`config.mk`:
```
export PLATFORM = asap7
export DESIGN_NAME = apb_arbiter
export DESIGN_NICKNAME = d
export VERILOG_FILES = /design/src/rtl/apb_arb_pkg.sv /design/src/rtl/apb_arb_slot.sv /design/src/rtl/apb_arbiter.sv
export SDC_FILE = /design/constraint.sdc
export NUM_CORES = 1
export LEC_CHECK = 0
export BUFFER_PORTS_ARGS = -buffer_cell BUFx2_ASAP7_75t_R
export CAP_MARGIN = 10
export CORE_MARGIN = 1
export CORE_UTILIZATION = 25
export CORNER = TC
export DETAILED_ROUTE_END_ITERATION = 8
export GPL_TIMING_DRIVEN = 0
export HOLD_SLACK_MARGIN = 12.0
export PLACE_DENSITY_LB_ADDON = 0.08
export REMOVE_ABC_BUFFERS = 1
export SLEW_MARGIN = 20
export SYNTH_ARGS = -nofsm -noshare
export SYNTH_HDL_FRONTEND = slang
export SYNTH_SLANG_ARGS = --single-unit
```
`constraint.sdc`:
```
# times in ps, capacitances in fF
create_clock -name PCLK -period 3030 [get_ports PCLK]
set_input_delay 454.5 -clock PCLK [delete_from_list [all_inputs] [get_ports PCLK]]
set_output_delay 454.5 -clock PCLK [all_outputs]
set_load 1 [all_outputs]
```
`src/rtl/apb_arb_pkg.sv`:
```
// Shared types and constants for the two-requester APB arbiter.
package apb_arb_pkg;

  typedef enum logic [1:0] {
    IDLE     = 2'd0,
    ISSUE    = 2'd1,
    SETUP_W  = 2'd2,
    ACCESS_W = 2'd3
  } arb_state_e;

  localparam int   NUM_REQ = 2;
  localparam logic REQ0    = 1'b0;
  localparam logic REQ1    = 1'b1;

  // Round-robin pick: on a tie the requester not granted last wins.
  function automatic logic rr_pick(input logic [NUM_REQ-1:0] pending,
                                   input logic               last_grant);
    if (pending[REQ0] && pending[REQ1]) return ~last_grant;
    return pending[REQ1] ? REQ1 : REQ0;
  endfunction

endpackage

```
`src/rtl/apb_arb_slot.sv`:
```
// One-deep pending slot: captures a request while idle, holds it until the
// arbiter reports completion.
module apb_arb_slot #(
  parameter int ADDR_W = 32,
  parameter int DATA_W = 32
) (
  input  logic              PCLK,
  input  logic              PRESET,
  input  logic              transfer,
  input  logic              write,
  input  logic [ADDR_W-1:0] addr,
  input  logic [DATA_W-1:0] wdata,
  input  logic              clear,
  output logic              busy,
  output logic              slot_write,
  output logic [ADDR_W-1:0] slot_addr,
  output logic [DATA_W-1:0] slot_wdata
);

  // NOTE: sequential state uses non-blocking assignments so every flop
  // samples pre-edge values regardless of block evaluation order.
  always_ff @(posedge PCLK or posedge PRESET) begin
    if (PRESET) begin
      busy       <= 1'b0;
      slot_write <= 1'b0;
      slot_addr  <= '0;
      slot_wdata <= '0;
    end else if (clear) begin
      busy <= 1'b0;
    end else if (transfer && !busy) begin
      busy       <= 1'b1;
      slot_write <= write;
      slot_addr  <= addr;
      slot_wdata <= wdata;
    end
  end

endmodule

```
`src/rtl/apb_arbiter.sv`:
```
// Two-requester arbiter in front of an APB master's internal port.
// Define APB_ARB_FIXED_PRIO_EN for fixed priority (req0 wins ties).
module apb_arbiter
  import apb_arb_pkg::*;
#(
  parameter int ADDR_W = 32,
  parameter int DATA_W = 32
) (
  input  logic              PCLK,
  input  logic              PRESET,
  input  logic              req0_transfer,
  input  logic              req0_write,
  input  logic [ADDR_W-1:0] req0_addr,
  input  logic [DATA_W-1:0] req0_wdata,
  output logic              req0_busy,
  output logic              req0_ready,
  output logic [DATA_W-1:0] req0_rdata,
  input  logic              req1_transfer,
  input  logic              req1_write,
  input  logic [ADDR_W-1:0] req1_addr,
  input  logic [DATA_W-1:0] req1_wdata,
  output logic              req1_busy,
  output logic              req1_ready,
  output logic [DATA_W-1:0] req1_rdata,
  output logic              m_transfer,
  output logic              m_write,
  output logic [ADDR_W-1:0] m_addr,
  output logic [DATA_W-1:0] m_wdata,
  input  logic              m_ready,
  input  logic [DATA_W-1:0] m_rdata
);

  arb_state_e state_q, state_d;
  logic       grant, complete, winner, owner_q;

  logic [NUM_REQ-1:0] xfer_in, wr_in, busy, slot_write, slot_clear, ready_q;
  logic [ADDR_W-1:0]  addr_in    [NUM_REQ];
  logic [ADDR_W-1:0]  slot_addr  [NUM_REQ];
  logic [DATA_W-1:0]  wdata_in   [NUM_REQ];
  logic [DATA_W-1:0]  slot_wdata [NUM_REQ];
  logic [DATA_W-1:0]  rdata_q    [NUM_REQ];

  assign xfer_in        = {req1_transfer, req0_transfer};
  assign wr_in          = {req1_write, req0_write};
  assign addr_in[REQ0]  = req0_addr;
  assign addr_in[REQ1]  = req1_addr;
  assign wdata_in[REQ0] = req0_wdata;
  assign wdata_in[REQ1] = req1_wdata;
  assign slot_clear     = {complete & owner_q, complete & ~owner_q};

  for (genvar r = 0; r < NUM_REQ; r++) begin : g_slot
    apb_arb_slot #(.ADDR_W(ADDR_W), .DATA_W(DATA_W)) u_slot (
      .PCLK       (PCLK),
      .PRESET     (PRESET),
      .transfer   (xfer_in[r]),
      .write      (wr_in[r]),
      .addr       (addr_in[r]),
      .wdata      (wdata_in[r]),
      .clear      (slot_clear[r]),
      .busy       (busy[r]),
      .slot_write (slot_write[r]),
      .slot_addr  (slot_addr[r]),
      .slot_wdata (slot_wdata[r])
    );
  end

`ifdef APB_ARB_FIXED_PRIO_EN
  assign winner = busy[REQ0] ? REQ0 : REQ1;
`else
  logic last_grant_q;

  assign winner = rr_pick(busy, last_grant_q);

  always_ff @(posedge PCLK or posedge PRESET) begin
    if (PRESET)     last_grant_q <= REQ1;
    else if (grant) last_grant_q <= winner;
  end
`endif

  always_ff @(posedge PCLK or posedge PRESET) begin
    if (PRESET) state_q <= IDLE;
    else        state_q <= state_d;
  end

  // In IDLE nothing is in flight, so busy equals "pending".
  always_comb begin
    // NOTE: defaults first so no path through the case leaves a signal
    // unassigned, which would infer a latch.
    state_d  = state_q;
    grant    = 1'b0;
    complete = 1'b0;
    unique case (state_q)
      IDLE: begin
        if (|busy) begin
          grant   = 1'b1;
          state_d = ISSUE;
        end
      end
      ISSUE:   state_d = SETUP_W;
      SETUP_W: state_d = ACCESS_W;
      ACCESS_W: begin
        if (m_ready) begin
          complete = 1'b1;
          state_d  = IDLE;
        end
      end
      default: state_d = IDLE;
    endcase
  end

  assign m_transfer = (state_q == ISSUE);

  // Master-side fields are frozen from grant until the next grant.
  always_ff @(posedge PCLK or posedge PRESET) begin
    if (PRESET) begin
      owner_q       <= REQ0;
      m_write       <= 1'b0;
      m_addr        <= '0;
      m_wdata       <= '0;
      ready_q       <= '0;
      rdata_q[REQ0] <= '0;
      rdata_q[REQ1] <= '0;
    end else begin
      ready_q <= '0;
      if (grant) begin
        owner_q <= winner;
        m_write <= slot_write[winner];
        m_addr  <= slot_addr[winner];
        m_wdata <= slot_wdata[winner];
      end
      if (complete) begin
        ready_q[owner_q] <= 1'b1;
        rdata_q[owner_q] <= m_rdata;
      end
    end
  end

  assign req0_busy  = busy[REQ0];
  assign req1_busy  = busy[REQ1];
  assign req0_ready = ready_q[REQ0];
  assign req1_ready = ready_q[REQ1];
  assign req0_rdata = rdata_q[REQ0];
  assign req1_rdata = rdata_q[REQ1];

endmodule

```
`asap7_excerpts/config.mk`:
```
# Excerpt of asap7/config.mk
# The design's config.mk overrides what is set with ?=.
export DONT_USE_CELLS          = *x1p*_ASAP7* *xp*_ASAP7*
export DONT_USE_CELLS          += SDF* ICG*
export PLACE_DENSITY ?= 0.60
export MIN_ROUTING_LAYER       ?= M2
export MIN_CLK_ROUTING_LAYER   ?= M4
export MAX_ROUTING_LAYER       ?= M7
```
`asap7_excerpts/tech.lef`:
```
# Excerpt of asap7/lef/asap7_tech_1x_201209.lef
LAYER M1
  TYPE ROUTING ;
  DIRECTION VERTICAL ;
  PITCH 0.036 ;
  WIDTH 0.018 ;
END M1
LAYER M2
  TYPE ROUTING ;
  DIRECTION HORIZONTAL ;
  WIDTH 0.018 ;
  PITCH 0.045 0.036 ;
END M2
LAYER M3
  TYPE ROUTING ;
  DIRECTION VERTICAL ;
  PITCH 0.036 ;
  WIDTH 0.018 ;
END M3
LAYER M4
  TYPE ROUTING ;
  DIRECTION HORIZONTAL ;
  PITCH 0.048 ;
  WIDTH 0.024 ;
END M4
LAYER M5
  TYPE ROUTING ;
  DIRECTION VERTICAL ;
  PITCH 0.048 ;
  WIDTH 0.024 ;
END M5
LAYER M6
  TYPE ROUTING ;
  DIRECTION HORIZONTAL ;
  PITCH 0.064 ;
  WIDTH 0.032 ;
END M6
LAYER M7
  TYPE ROUTING ;
  DIRECTION VERTICAL ;
  PITCH 0.064 ;
  WIDTH 0.032 ;
  TYPE ROUTING ;
  DIRECTION VERTICAL ;
END M7
# Excerpt of asap7/lef/asap7sc7p5t_28_R_1x_220121a.lef
SITE asap7sc7p5t
  CLASS CORE ;
  SIZE 0.054 BY 0.270 ;
END asap7sc7p5t
```
`asap7_excerpts/setRC.tcl`:
```
# Excerpt of asap7/setRC.tcl
# Resistance in kohm and capacitance in fF, per um of wire. Final timing uses extracted values instead.
set_layer_rc -layer M2 -resistance 4.62311E-02 -capacitance 1.84542E-01
set_layer_rc -layer M3 -resistance 3.63251E-02 -capacitance 1.53955E-01
set_layer_rc -layer M4 -resistance 2.03083E-02 -capacitance 1.89434E-01
set_layer_rc -layer M5 -resistance 1.93005E-02 -capacitance 1.71593E-01
set_layer_rc -layer M6 -resistance 1.18619E-02 -capacitance 1.76146E-01
set_layer_rc -layer M7 -resistance 1.25311E-02 -capacitance 1.47030E-01
set_wire_rc -signal -resistance 3.23151E-02 -capacitance 1.73323E-01
set_wire_rc -clock -resistance 5.13971E-02 -capacitance 1.44549E-01
```
`asap7_excerpts/cells.lib`:
```
/* Excerpt of the cell library that the flow read, with its values unchanged. It holds, for a
   selection of cell families, the type with the most total area after synthesis of the first run.
   It also covers part of the worst setup path after synthesis of the first run. Delay tables are
   given for some arcs of that path. All files have the units and conditions of the first. Other
   cells, attributes and tables are omitted. */
/* asap7/lib/NLDM/asap7sc7p5t_INVBUF_RVT_TT_nldm_220122.lib.gz */
library (asap7sc7p5t_INVBUF_RVT_TT_nldm_211120) {
  delay_model : table_lookup;
  capacitive_load_unit (1,ff);
  leakage_power_unit : "1pW";
  time_unit : "1ps";
  voltage_unit : "1V";
  nom_temperature : 25;
  nom_voltage : 0.7;
  operating_conditions (PVT_0P7V_25C) {
    process : 1;
    temperature : 25;
    voltage : 0.7;
  }
  lu_table_template (delay_template_7x7_x1) {
    variable_1 : input_net_transition;
    variable_2 : total_output_net_capacitance;
  }
  cell (BUFx4f_ASAP7_75t_R) {
    area : 0.11664;
    pin (Y) {
      direction : output;
      function : "A";
      timing () {
        related_pin : "A";
        timing_sense : positive_unate;
        timing_type : combinational;
        cell_rise (delay_template_7x7_x1) {
          index_1 ("5, 10, 20, 40, 80, 160, 320");
          index_2 ("2.88, 5.76, 11.52, 23.04, 46.08, 92.16, 184.32");
          values ( \
            "16.4517, 19.7201, 25.7617, 37.3911, 60.3865, 106.334, 197.976", \
            "18.1406, 21.4667, 27.5154, 39.1462, 62.1463, 108.011, 199.651", \
            "21.4466, 24.7324, 30.7449, 42.3014, 65.3089, 111.178, 202.82", \
            "26.5543, 29.9432, 36.0322, 47.7255, 70.6173, 116.476, 208.111", \
            "33.5694, 37.0291, 43.1207, 54.7874, 77.8229, 123.516, 215.26", \
            "42.7992, 46.5613, 52.7835, 64.3543, 87.3616, 133.341, 225.055", \
            "54.4709, 58.7479, 65.3142, 77.0035, 99.8476, 146.332, 237.401" \
          );
        }
      }
    }
    pin (A) {
      direction : input;
      capacitance : 1.00419;
    }
  }
  cell (INVx1_ASAP7_75t_R) {
    area : 0.04374;
    leakage_power () {
      value : 51.1588;
    }
    pin (Y) {
      direction : output;
      function : "!A";
    }
    pin (A) {
      direction : input;
      capacitance : 0.619928;
    }
  }
}
/* asap7/lib/NLDM/asap7sc7p5t_OA_RVT_TT_nldm_211120.lib.gz */
library (asap7sc7p5t_OA_RVT_TT_nldm_211120) {
  cell (OA21x2_ASAP7_75t_R) {
    area : 0.10206;
    leakage_power () {
      value : 177.822;
    }
    pin (Y) {
      direction : output;
      function : "(A1 * B) + (A2 * B)";
    }
    pin (A1) {
      direction : input;
      capacitance : 0.554684;
    }
    pin (A2) {
      direction : input;
      capacitance : 0.584891;
    }
    pin (B) {
      direction : input;
      capacitance : 0.572654;
    }
  }
}
/* asap7/lib/NLDM/asap7sc7p5t_SEQ_RVT_TT_nldm_220123.lib */
library (asap7sc7p5t_SEQ_RVT_TT_nldm_220123) {
  cell (DFFASRHQNx1_ASAP7_75t_R) {
    area : 0.37908;
    leakage_power () {
      value : 288.555;
    }
    pin (QN) {
      direction : output;
      function : "IQN";
    }
    pin (CLK) {
      direction : input;
      capacitance : 0.462899;
    }
    pin (D) {
      direction : input;
      capacitance : 0.561679;
    }
    pin (RESETN) {
      direction : input;
      capacitance : 0.73979;
    }
    pin (SETN) {
      direction : input;
      capacitance : 1.07945;
    }
    ff (IQN,IQNN) {
      clear : "!SETN";
      clocked_on : "CLK";
      next_state : "!D";
      preset : "!RESETN";
    }
  }
}
/* asap7/lib/NLDM/asap7sc7p5t_SIMPLE_RVT_TT_nldm_211120.lib.gz */
library (asap7sc7p5t_SIMPLE_RVT_TT_nldm_211120) {
  lu_table_template (delay_template_7x7_x1) {
    variable_1 : input_net_transition;
    variable_2 : total_output_net_capacitance;
  }
  cell (NAND2x1_ASAP7_75t_R) {
    area : 0.08748;
    leakage_power () {
      value : 91.2355;
    }
    pin (Y) {
      direction : output;
      function : "(!A) + (!B)";
    }
    pin (A) {
      direction : input;
      capacitance : 0.990183;
    }
    pin (B) {
      direction : input;
      capacitance : 0.990331;
    }
  }
  cell (OR4x2_ASAP7_75t_R) {
    area : 0.11664;
    pin (Y) {
      direction : output;
      function : "(A) + (B) + (C) + (D)";
      timing () {
        related_pin : "D";
        timing_sense : positive_unate;
        timing_type : combinational;
        cell_fall (delay_template_7x7_x1) {
          index_1 ("5, 10, 20, 40, 80, 160, 320");
          index_2 ("1.44, 2.88, 5.76, 11.52, 23.04, 46.08, 92.16");
          values ( \
            "45.4296, 50.1401, 57.5439, 69.523, 90.2096, 128.554, 203.711", \
            "46.4845, 51.2015, 58.6112, 70.5957, 91.2721, 129.644, 204.758", \
            "48.3462, 53.0483, 60.4721, 72.4576, 93.1224, 131.505, 206.642", \
            "51.7087, 56.423, 63.8221, 75.8434, 96.5163, 134.886, 210.027", \
            "57.3003, 62.1038, 69.6292, 81.6375, 102.422, 140.747, 215.881", \
            "65.2709, 70.2597, 78.069, 90.4628, 111.522, 150.211, 225.392", \
            "78.0544, 83.3712, 91.613, 104.494, 126.104, 165.046, 240.467" \
          );
        }
      }
    }
    pin (A) {
      direction : input;
      capacitance : 0.594252;
    }
    pin (B) {
      direction : input;
      capacitance : 0.551577;
    }
    pin (C) {
      direction : input;
      capacitance : 0.548324;
    }
    pin (D) {
      direction : input;
      capacitance : 0.565738;
    }
  }
}
```
# Word level (Yosys, flattened, before mapping)
# Index checks and enable logic that the tools add are counted.
# classes
addsub,0
mul,0
div,0
magnitude_cmp,6
eq_ne,5
shifts,0
muxes,29
bitwise_logic,8
reduce_logical,14
# op_table
cell,n
$mux 32,7
$bwmux 64,1
$demux 32 s1,1
$mux 1,15
$pmux 2 s4,1
$mux 2,3
$reduce_and 2->1,3
$logic_and 1x1->1,5
$eq 2x2->1 const B,2
$ge 2x2->1 const B,2
$lt 1x2->1 const B,2
$ne 2x2->1 const B,2
$not 1->1,4
$not 1->2,2
$reduce_bool 2->1,2
$and 1x1->1,2
$eq 2x1->1 const B,1
$logic_not 1->1,2
$logic_not 2->1,1
$lt 2x1->1 const B,1
$reduce_or 2->1,1
$demux 1 s1,1
$ge 1x1->1 const B,1
# totals
reg_bits,267
latch_bits,0
ram_bits,0
mem_bits_ro,0
output_inout_bits,134
word_cells,79
mem_count,0

# Depth between registers and ports, before layout
# Gate-level depths: netlist of the first run.
# depth
depth_word,7
mapped_depth,7
mapped_depth_nobuf,5

# Hierarchy
# From an unflattened synthesis of the first run, not the netlist that was laid out.
# unflattened
hier_cells,1377
area_unflattened_um2,195.124
# modules_own_cells
mod,n_inst,cells_per_inst,area_per_inst_um2,seq_area_each_um2
apb_arbiter,1,655,98.255,51.176
apb_arb_slot,2,361,48.435,25.019

# Worst setup path before layout of the first run
# OpenSTA, ideal clock, no wires.
# synth_path
path_kind,input -> register
start,input m_ready
end,register rdata_q (netlist bit req0_rdata[10])
setup_time_ps,18.8
arrival_ps,616.3
slack_ps,2394.9
stages,6
n_path_buf,2
path_cell_list,INVx1 > OR4x2 > INVx4 > BUFx4f > BUFx3 > OA21x2
# synth_between
elab_chain_len,2
# synth_lines
element,line_no,text
"start, declared",apb_arbiter.sv:29,"input logic m_ready,"
$mux 1,apb_arbiter.sv:102,if (m_ready) begin
$mux 1,apb_arbiter.sv:92,unique case (state_q)
"end signal, assigned by index",apb_arbiter.sv:133,rdata_q[owner_q] <= m_rdata;
"end, declared",apb_arbiter.sv:41,logic [DATA_W-1:0] rdata_q [NUM_REQ];
# No other way between the ends.
# A chain may end at the register's enable or synchronous reset.

# Final worst setup path of the first run
# layout_path
start,input m_ready
end,register g_slot[0].u_slot.slot_addr[28]
# layout_between
elab_chain_len,5
# layout_lines
element,line_no,text
$mux 1,apb_arbiter.sv:102,
$mux 1,apb_arbiter.sv:92,
$and 1x1->1,apb_arbiter.sv:49,"assign slot_clear = {complete & owner_q, complete & ~owner_q};"
$not 1->1 (no source line),n/a,
$reduce_and 2->1 (no source line),n/a,
"end signal, assigned",apb_arb_slot.sv:33,slot_addr <= addr;
"end, declared",apb_arb_slot.sv:16,"output logic [ADDR_W-1:0] slot_addr,"
# No other way between the ends.

# The excerpt's cells in the synthesized netlist of the first run
# synth_cells_by_type
cell_type,n,total_area_um2
DFFASRHQNx1,267,101.214
OA21x2,198,20.208
INVx1,203,8.879
NAND2x1,70,6.124
BUFx4f,2,0.233
OR4x2,1,0.117
types not in the excerpt (18),417,40.562
total,1158,177.337

# Slew, load and delay along the worst setup path after synthesis of the first run
# OpenSTA, ideal clock, no wires.
# synth_path_start
path_kind,input -> register
port_arrival_ps,454.5
# synth_arcs
cell_type,pins,edge_in_out,input_slew_ps,output_load_fF,cell_delay_ps,out_arrival_ps
INVx1,A->Y,rise->fall,0.0,2.27,9.3,463.8
OR4x2,D->Y,fall->fall,16.5,5.50,59.1,523.0
INVx4,A->Y,fall->rise,31.7,6.61,19.1,542.0
BUFx4f,A->Y,rise->rise,22.4,5.59,25.2,567.2
BUFx3,A->Y,rise->rise,16.5,5.84,25.9,593.1
OA21x2,A2->Y,rise->rise,21.3,0.56,23.2,616.3
# synth_capture
arrival_ps,616.3
required_time_ps,3011.2
slack_ps,2394.9

==> out/qor.csv, run 1 <==
stage,metric,value,unit
status,status,"finished, final reports clean",
timing,achievable frequency,1.29,GHz
die,initial core utilization,0.252,
placement,Placer Congestion,0.533,
yosys,"Avg Cell Area, Syn",0.153,um^2
clock_network,clock latency on the worst-skew pair,89,ps
clock_network,Post-CTS Hold Buffers,0,
critical_path,worst-path fanout max,41,
final_layout,most frequent cells in the layout,"BUFx2, DFFASRHQNx1, TIEHIx1",
global_route,vias in the first global route,11690,
detailed_routing,DR vias/cell,6.27,
timing,hold slack final,56.2,ps
yosys,synth warn,1,
final_layout,number of diodes,0,
critical_path,CP Class,in2reg,
timing,setup tns final,0,ps
pwr,Worst IR Drop VDD,0.000601,V
yosys,combinational family with the most area after synthesis,compound AO/OA/AOI/OAI gates,
timing,max-slew violation count,0,
placement,HPWL Detailed,3500,um
detailed_routing,final wirelength,4930,um
detailed_routing,1st-iter DRT viols,297,
final_layout,Nets,1883,
final_layout,"most common cell after layout, fill and taps aside",BUFx2,
critical_path,CP Capture Type,flop,
detailed_routing,DR WL M3,2120,um
critical_path,CP arrival,850,ps
timing,Tmin final,773,ps
final_layout,Area Overhead vs Synth,29.5,%
die,row count,98,
die,core footprint,703,um^2
detailed_routing,"antenna viol nets, final",0,
timing,Final setup viols,0,
clock_network,clk root buf,BUFx8,
yosys,Netlist cell types,24,
timing,RSZ-0062 raised after global routing,no,
clock_network,post-cts gate resize count,0,
pwr,Power Density,2350,mW/mm^2
yosys,simple-gate area share of the yosys netlist,0.136,
timing,post-route clock period utilization,0.255,
worst_hold_path,worst hold path class,reg2reg,
detailed_routing,vias post-DR,12377,
global_route,Total Routing Usage GR,0.0708,
clock_network,# clock sinks,267,
yosys,XOR/XNOR Fraction of Synth Area,0,
die,total die area,820,um^2
yosys,Adder-Cell Fraction of Synth Area,0,
timing,Final Hold Fails,0,
global_route,grt ovf,0,
critical_path,CP required,3107,ps
detailed_routing,wire per inst,2.50,um
yosys,Mapped Cells,1158,
flow_run,max-cap viol count,0,
yosys,post-synth top area cell,DFFASRHQNx1,
timing,Slew HR,0.516,
yosys,Synth Register Bits,267,
global_route,largest net degree at the start of global routing,100,
die,I/O pins,301,
global_route,first-pass GRT wire length,7290,um
yosys,Compound-Gate Fraction of Synth Area,0.203,
detailed_routing,max layer used,M5,
clock_network,setup repair bufs after CTS,0,
yosys,sequential fraction of the synthesis area,0.571,
yosys,area share of the largest cell type after synthesis,0.571,
timing,Worst-Margin Slew,155,ps
critical_path,crit start category,input port,
pwr,Static Leak,0.169,uW
detailed_routing,routed length on M2,2060,um
die,Die Y,28.6,um
clock_network,CTS tree,done,
detailed_routing,residual DRC count,0,
clock_network,H-tree levels,1,
die,die width,28.6,um
yosys,synthesized cell area,177,um^2
clock_network,Worst-path clk slew,14,ps
detailed_routing,M4 routed WL,564,um
detailed_routing,drt pass-1 iters,3,
timing,final clock skew,8.12,ps
final_layout,share of layout cells above drive strength 1,0.417,
yosys,largest cells by area after synthesis,"DFFASRHQNx1, OA21x2, OAI22x1, INVx1, NAND2x1",
clock_network,cts bufs inserted,19,
placement,port bufs,300,
clock_network,Max clock buf depth,3,
cell usage after synthesis:
cell type and number:
AO32x1 1, NOR2x2 1, NOR2x1 1, BUFx12f 6, NAND2x1 70, INVx4 1
OR4x1 1, AND2x2 68, OR4x2 1, OR2x2 65, TIEHIx1 1, BUFx4f 2
AO21x1 67, OR3x1 66, OA21x2 198, INVx2 1, BUFx3 4, BUFx2 66
DFFASRHQNx1 267, OAI22x1 65, OAI21x1 1, INVx1 203, AO31x2 1, AND3x1 1
routing by layer:
metal,global-route usage,vias to the layer above
M3,0.128,603
M4,0.0371,158
M6,0,0
M5,0.0178,0
M2,0.168,7095
M7,0,-
M1,-,4521
registers in the layout (all words and copies together) (netlist names):
register                  cells
owner_q                       1
last_grant_q                  1
g_slot.u_slot.slot_wdata     64
g_slot.u_slot.busy            2
m_wdata                      32
g_slot.u_slot.slot_write      2
req1_rdata                   32
m_addr                       32
m_write                       1
ready_q                       2
state_q                       2
g_slot.u_slot.slot_addr      64
req0_rdata                   32
final timing paths:
| check | startpoint | endpoint | slack, ps | depth (start not counted) |
|---|---|---|---|---|
| setup / recovery | m_ready | g_slot[0].u_slot.slot_addr[28] | 2257 | 9 |
| hold / removal | m_addr[25] | m_addr[25] | 56 | 1 |
| setup reg to reg | state_q[1] | g_slot[0].u_slot.slot_addr[28] | 2560 | 7 |
| hold reg to reg | m_addr[25] | m_addr[25] | 56 | 1 |
| max in group asynchronous | PRESET | m_addr[13] | 2472 | 5 |
| min in group asynchronous | PRESET | req1_rdata[17] | 378 | 2 |
worst max-delay path: stages:
cell and delay [ps]:
BUFx2 16, INVx1 15, OR4x2 94, INVx4 70
BUFx24 50, NOR2x2 30, BUFx12f 31, BUFx12f 24
OA21x2 32
power by group:
group	leakage [uW]	internal, uW	total, uW	switching [uW]
registers	0.0495	183	213	29.4
clock network	0.0106	44.6	85.9	41.3
logic	0.109	130	242	111
total	0.169	358	540	182
cell type report:
type | count | area [um^2]
Multi-Input combinational cell | 607 | 60.1
Clock buffer | 24 | 6.28
Tap cell | 246 | 7.17
Timing Repair Buffer | 349 | 33.3
Inverter | 205 | 9.08
Sequential cell | 267 | 101
Clock inverter | 9 | 0.773
Fill cell | 3506 | 473
Tie cell | 267 | 11.7
per-stage QoR:
| step | instance area [um^2] | setup slack [ps] | std cells | utilization | power, uW |
|---|---|---|---|---|---|
| floorplan | 182 | 1562 | 1346 | - | 380 |
| global placement | 211 | 1145 | 1892 | 0.300 | 452 |
| detailed placement | 222 | 2111 | 1939 | 0.315 | 459 |
| CTS | 229 | 2202 | 1972 | 0.325 | 546 |
| global route | 230 | 2232 | 1974 | 0.327 | 564 |
| finish | 230 | 2257 | 1974 | 0.327 | 540 |
cells by family (layout without fill, tap and decap cells):
logic type,after synthesis,after routing
AO/OA/AOI/OAI,333,333
buffers and inverters,283,587
flip-flops,267,267
other,1,267
AND/OR/NAND/NOR,274,274
Power figures use the tool's default switching activity.
==> run 2, diff against run 1 <==
--- a/config.mk
+++ b/config.mk
@@ -5,6 +5,7 @@
 export SDC_FILE = /design/constraint.sdc
 export NUM_CORES = 1
 export LEC_CHECK = 0
+export ABC_AREA = 1
 export BUFFER_PORTS_ARGS = -buffer_cell BUFx2_ASAP7_75t_R
 export CAP_MARGIN = 10
 export CORE_MARGIN = 1
==> constraint.sdc (replaced) <==
# times in ps, capacitances in fF
create_clock -name PCLK -period 808 [get_ports PCLK]
set_input_delay 121.2 -clock PCLK [delete_from_list [all_inputs] [get_ports PCLK]]
set_output_delay 121.2 -clock PCLK [all_outputs]
set_load 1 [all_outputs]
==> run 2 against run 1 <==
- clock-buffer cell count up 5
- cell count up 16%
- combinational power rose to 4.7 times the previous value
- design area up 18%
- utilization down 0.40 points
- worst hold slack worse by 23 ps
- highest routed layer unchanged
- sequential power rose to 3.6 times the previous value
- non-clock buffer count up 45
- setup slack worse by 1900 ps
==> out/qor.csv, run 2 <==
stage,metric,value,unit,change
placement,HPWL Detailed,4140,um,+18%
yosys,"Avg Cell Area, Syn",0.149,um^2,-3.0%
pwr,Power Density,8260,mW/mm^2,+250%
timing,hold slack final,33.4,ps,-22.8 ps
yosys,post-synth top area cell,DFFASRHQNx1,,
clock_network,clk root buf,BUFx8,,
timing,Worst-Margin Slew,109,ps,-45.9 ps
timing,Final Hold Fails,0,,unchanged
clock_network,H-tree levels,1,,unchanged
pwr,Worst IR Drop VDD,0.00196,V,+230%
final_layout,post-route insts no fill,2298,,+16%
status,status,"finished, final reports clean",,
final_layout,Area Overhead vs Synth,27.8,%,
critical_path,Top Family by Delay on Critical Path,buffers and inverters,,
yosys,Netlist cell types,19,,-21%
critical_path,Worst Path Buf+Inv,7,,+1
critical_path,CP Class,reg2reg,,
yosys,main flop type after synthesis,DFFASRHQNx1,,
timing,post-route clock period utilization,0.513,,
global_route,largest net degree at the start of global routing,42,,-58%
critical_path,CP required,877,ps,-2230 ps
detailed_routing,routed length on M2,2180,um,+5.8%
die,row count,107,,+9.2%
placement,dpl ws,342,ps,-1769 ps
detailed_routing,vias post-DR,13630,,+10%
yosys,synth warn,1,,unchanged
clock_network,Max clock buf depth,3,,unchanged
detailed_routing,M4 routed WL,539,um,-4.4%
detailed_routing,DR vias/cell,5.93,,-5.4%
detailed_routing,wire per inst,2.35,um,-6.0%
yosys,area share of the largest cell type after synthesis,0.479,,-0.0919
clock_network,cts bufs inserted,19,,unchanged
clock_network,CTS tree,done,,
flow_run,max-cap viol count,0,,unchanged
critical_path,CP max stage cell,DFFASRHQNx1,,
critical_path,"most used cell, CP",BUFx6f,,
yosys,Mapped Cells,1423,,+23%
die,total die area,966,um^2,+18%
yosys,synth cell count leaders,"INVx1, DFFASRHQNx1, AOI21x1",,
yosys,sequential fraction of the synthesis area,0.479,,-0.0919
global_route,first-pass GRT wire length,8090,um,+11%
yosys,largest cells by area after synthesis,"DFFASRHQNx1, NOR2x2, AOI21x1, OAI21x1, NOR2x1",,
critical_path,Critical Path Max Stage Delay,73,ps,-21 ps
critical_path,CP arrival,483,ps,-367 ps
die,I/O pins,301,,unchanged
detailed_routing,drt pass-1 iters,4,,+1
detailed_routing,"antenna viol nets, final",0,,unchanged
final_layout,share of layout cells above drive strength 1,0.326,,-0.0916
critical_path,worst-path fanout max,14,,-66%
critical_path,flop2flop setup slack,394,ps,-2166 ps
placement,port bufs,300,,unchanged
worst_hold_path,worst hold path class,in2async,,
yosys,top-count cell post-synth,INVx1,,
yosys,synthesized cell area,211,um^2,+19%
clock_network,setup repair bufs after CTS,0,,unchanged
critical_path,CP Capture Type,flop,,
detailed_routing,residual DRC count,0,,unchanged
critical_path,crit start category,flop,,
die,core footprint,838,um^2,+19%
clock_network,Worst-path clk slew,17,ps,+3 ps
timing,max-slew violation count,0,,unchanged
detailed_routing,1st-iter DRT viols,249,,-16%
global_route,Total Routing Usage GR,0.0675,,-0.00327
placement,Placer Congestion,0.524,,-1.8%
final_layout,most frequent cells in the layout,"BUFx2, INVx1, DFFASRHQNx1, TIEHIx1, AOI21x1",,
clock_network,post-cts gate resize count,0,,unchanged
final_layout,"most common cell after layout, fill and taps aside",BUFx2,,
clock_network,Post-CTS Hold Buffers,0,,unchanged
die,initial core utilization,0.252,,about the same
die,die width,31.1,um,+8.5%
final_layout,Nets,2187,,+16%
timing,Final setup viols,0,,unchanged
timing,setup slack after layout,394,ps,-1863 ps
final_layout,biggest regs,"g_slot.u_slot.slot_addr: 64 flops, g_slot.u_slot.slot_wdata: 64 flops",,
detailed_routing,final wirelength,5390,um,+9.4%
critical_path,CP cell instances,AND2x2 -> BUFx16f -> OAI21x1 -> BUFx6f -> BUFx6f -> BUFx6f -> BUFx6f -> BUFx6f -> BUFx6f -> NOR2x2 -> NOR2x2,,
timing,Slew HR,0.659,,+0.144
clock_network,# clock sinks,267,,unchanged
timing,achievable frequency,2.41,GHz,
pwr,Static Leak,0.199,uW,+18%
timing,RSZ-0062 raised after global routing,no,,
clock_network,clock latency on the worst-skew pair,91,ps,+2 ps
yosys,Synth Register Bits,267,,unchanged
die,Die Y,31.1,um,+8.5%
timing,final clock skew,8.37,ps,+0.246 ps
placement,total placed cells including tap cells,2267,,+17%
detailed_routing,DR WL M3,2470,um,+16%
yosys,post-synthesis async set-or-reset flop share,1.00,,unchanged
global_route,grt ovf,0,,unchanged
global_route,vias in the first global route,13228,,+13%
timing,Tmin final,414,ps,
final_layout,number of diodes,0,,unchanged
==> run 2: changes by cell type after synthesis, moves of 65 or more <==
| cell | previous run | this run |
|---|---|---|
| OAI22x1 | 65 | 0 |
| OR2x2 | 65 | 0 |
| OR3x1 | 66 | 0 |
| OA21x2 | 198 | 2 |
| NOR2x1 | 1 | 166 |
| OAI21x1 | 1 | 136 |
| AOI21x1 | 0 | 194 |
| INVx1 | 203 | 270 |
| AO21x1 | 67 | 1 |
| NOR2x2 | 1 | 161 |
==> run 2: final timing paths <==
kind / start / to / depth (start not counted)
setup / recovery: g_slot[0].u_slot.busy / g_slot[0].u_slot.slot_write / 11
hold / removal: PRESET / req0_rdata[4] / 2
setup reg to reg: g_slot[0].u_slot.busy / g_slot[0].u_slot.slot_write / 11
hold reg to reg: req1_rdata[28] / req1_rdata[28] / 1
max in group asynchronous: PRESET / last_grant_q / 5
min in group PCLK: req0_addr[20] / g_slot[0].u_slot.slot_addr[20] / 3
==> run 2: cells by family after synthesis <==
| group | count (synthesis) | synth area share |
|---|---|---|
| AND/OR/NAND/NOR | 466 | 0.239 |
| buffers and inverters | 356 | 0.0988 |
| AO/OA/AOI/OAI | 333 | 0.183 |
| flip-flops | 267 | 0.479 |
| other | 1 | 0.000207 |
==> run 2: per-stage QoR <==
step	area (um^2)	utilization	power, uW	setup TNS [ps]
floorplan	214	-	1640	-19487
global placement	244	0.291	1950	-160751
detailed placement	263	0.314	1940	0
CTS	270	0.323	2270	0
global route	270	0.323	2340	0
finish	270	0.323	2230	0
==> run 2: cell type report <==
class / count / area, um^2
fillers: 4028 / 568
flip-flops and latches: 267 / 101
multi-input cells: 799 / 89.2
repair buffers: 394 / 41.1
inverters: 272 / 12.0
tie cells: 267 / 11.7
well taps: 268 / 7.81
clock buffers: 29 / 6.93
clock inverters: 2 / 0.233
==> run 2: power by group <==
part / switching [uW] / leakage (uW) / internal [uW]
Sequential: 89.4 / 0.0491 / 685
Clock: 152 / 0.0108 / 177
Combinational: 646 / 0.139 / 481
Total: 887 / 0.199 / 1340
==> run 2: layer usage <==
metal  track usage  vias up  part of all wire
M5          0.0160        0             0.038
M4          0.0322      170              0.10
M3           0.130      579              0.46
M7               0        -                 0
M1               -     5181                 -
M6               0        0                 0
M2           0.154     7700              0.40
==> run 2: worst reg2reg max path, stage delays in order, from the launching register on <==
cell and delay (ps):
DFFASRHQNx1 73, AND2x2 52, BUFx16f 38, OAI21x1 32, BUFx6f 37, BUFx6f 25
BUFx6f 28, BUFx6f 25, BUFx6f 30, BUFx6f 28, NOR2x2 16, NOR2x2 9
==> run 3, diff against run 2 <==
==> constraint.sdc (replaced) <==
# times in ps, capacitances in fF
create_clock -name PCLK -period 330 [get_ports PCLK]
set_input_delay 49.5 -clock PCLK [delete_from_list [all_inputs] [get_ports PCLK]]
set_output_delay 49.5 -clock PCLK [all_outputs]
set_load 1 [all_outputs]
==> run 3 against run 2 <==
- clock-buffer cell count did not move
- worst hold slack worse by 17 ps
- die area is the same
- sequential power increased by 140%
- clock power is 150% higher
- clock skew barely moved
- wire length is 4.9% higher
- power grew to 2.5 times the previous value
- via count increased by 16%
- setup slack worse by 380 ps
==> out/qor.csv, run 3 (synthesized netlist as in run 2, its figures left out) <==
stage,metric,value,unit,change
clock_network,clock latency on the worst-skew pair,91,ps,about the same
clock_network,clk root buf,BUFx8,,
critical_path,crit start category,flop,,
die,core footprint,838,um^2,unchanged
die,row count,107,,unchanged
final_layout,Area Overhead vs Synth,46.8,%,
global_route,first-pass GRT wire length,8660,um,+7.0%
critical_path,CP max stage cell,DFFASRHQNx1,,
die,I/O pins,301,,unchanged
placement,Post-DP Area,263,um^2,unchanged
pwr,Power Density,18300,mW/mm^2,+120%
detailed_routing,DR vias/cell,5.61,,-5.5%
clock_network,cts bufs inserted,19,,unchanged
critical_path,Critical Path Max Stage Delay,68,ps,-4 ps
status,status,"finished, final reports clean",,
clock_network,CTS tree,done,,
critical_path,CP required,398,ps,-479 ps
global_route,grt ovf,0,,unchanged
placement,total placed cells including tap cells,2267,,unchanged
die,Die Y,31.1,um,unchanged
detailed_routing,drt pass-1 iters,3,,-1
critical_path,CP Capture Type,flop,,
critical_path,CP Class,reg2reg,,
critical_path,CP arrival,389,ps,-94 ps
global_route,vias in the first global route,15746,,+19%
pwr,total power,5680,uW,+150%
final_layout,"most common cell after layout, fill and taps aside",BUFx2,,
final_layout,most frequent cells in the layout,"BUFx2, INVx1, DFFASRHQNx1, TIEHIx1, AOI21x1",,
clock_network,H-tree levels,1,,unchanged
final_layout,Util after Layout,0.370,,+0.0477
final_layout,Fillers,4268,,+6.0%
timing,achievable frequency,3.11,GHz,+29%
clock_network,# clock sinks,267,,unchanged
pwr,Static Leak,0.245,uW,+23%
clock_network,Max clock buf depth,3,,unchanged
timing,post-route clock period utilization,0.973,,+0.460
timing,Tmin final,321,ps,-93.1 ps
worst_hold_path,worst hold path class,in2reg,,
flow_run,max-cap viol count,0,,unchanged
final_layout,Nets,2718,,+24%
detailed_routing,routed length on M2,2320,um,+6.2%
timing,max-slew violation count,0,,unchanged
critical_path,worst-path fanout max,27,,+13
detailed_routing,vias post-DR,15861,,+16%
placement,Placer Congestion,0.524,,unchanged
clock_network,Worst-path clk slew,16,ps,about the same
timing,setup slack after layout,8.90,ps,-385 ps
placement,port bufs,300,,unchanged
placement,dpl ws,-76.4,ps,-419 ps
timing,Slew HR,0.726,,+0.0667
pwr,Worst IR Drop VDD,0.00483,V,+150%
timing,final clock skew,8.32,ps,-0.0494 ps
global_route,Total Routing Usage GR,0.0707,,+0.00313
detailed_routing,final wirelength,5660,um,+4.9%
global_route,largest net degree at the start of global routing,42,,unchanged
critical_path,"most used cell, CP",BUFx6f,,
timing,Worst-Margin Slew,87.6,ps,-21.4 ps
critical_path,CP cell instances,NOR2x2 -> BUFx6f -> NAND3x2 -> BUFx6f -> BUFx6f -> BUFx6f -> BUFx10 -> NOR2x1 -> AOI21x1,,
detailed_routing,wire per inst,2.00,um,-15%
detailed_routing,DR WL M3,2690,um,+8.8%
final_layout,share of layout cells above drive strength 1,0.467,,+0.141
detailed_routing,M4 routed WL,459,um,-15%
placement,HPWL Detailed,4140,um,unchanged
timing,Final setup viols,0,,unchanged
detailed_routing,"antenna viol nets, final",0,,unchanged
die,initial core utilization,0.252,,unchanged
die,total die area,966,um^2,unchanged
detailed_routing,residual DRC count,0,,unchanged
timing,Final Hold Fails,0,,unchanged
final_layout,number of diodes,0,,unchanged
die,die width,31.1,um,unchanged
final_layout,Final Cell Area,310,um^2,+15%
final_layout,post-route insts no fill,2829,,+23%
final_layout,biggest regs,"g_slot.u_slot.slot_addr: 64 flops, g_slot.u_slot.slot_wdata: 64 flops",,
timing,RSZ-0062 raised after global routing,yes,,
detailed_routing,1st-iter DRT viols,232,,-6.8%
## run 3: changes by cell type in the layout (fill, tap and decap cells not counted), sizes merged
cell  before  now
BUF      423  954
## run 3: repair_timing
action,in CTS,in global routing
setup endpoints to repair,151,61
pin swaps,8,0
hold buffers,464,47
setup buffers,22,6
gates resized for setup,15,10
hold endpoints to repair,280,38
## run 3: where the power goes
part	switching (uW)	total, uW	internal (uW)
logic	1650	2980	1330
registers	213	1890	1680
clock network	374	809	435
## run 3: area by class of cell
type                    count  area (um^2)  share of cell area
clock inverters             2        0.233            0.000752
tie cells                 267         11.7              0.0376
flip-flops and latches    267          101               0.326
repair buffers            925         80.6               0.260
clock buffers              29         6.93              0.0223
inverters                 272         12.1              0.0391
well taps                 268         7.81              0.0252
multi-input cells         799         89.6               0.289
## run 3: per-layer routing
metal	global-route usage	part of all wire
M6	0	0
M4	0.0269	0.081
M7	0	0
M2	0.161	0.41
M5	0.0144	0.034
M3	0.143	0.47
## run 3: path summary, 6_finish.rpt
path	from	to	slack, ps	cells after the start
hold reg to reg	req1_rdata[28]	req1_rdata[28]	57	1
setup / recovery	state_q[0]	req1_rdata[16]	9	9
max in group asynchronous	PRESET	last_grant_q	155	8
hold / removal	req1_wdata[6]	g_slot[1].u_slot.slot_wdata[6]	17	5
setup reg to reg	state_q[0]	req1_rdata[16]	9	9
min in group asynchronous	PRESET	req0_rdata[12]	32	6
## run 3: critical path: cells and delay by family (launching register included)
kind,cells,cell delay (ps)
simple gates,3,65
compound gates,1,15
buf+inv,5,125
flops,1,68
## run 3: stage by stage
| stage | hold WS [ps] | TNS [ps] |
|---|---|---|
| floorplan | 53.4 | -220909 |
| global placement | 57.7 | -379823 |
| detailed placement | 58.0 | -6159 |
| CTS | -23.0 | 0 |
| global route | 11.8 | 0 |
| finish | 16.7 | 0 |
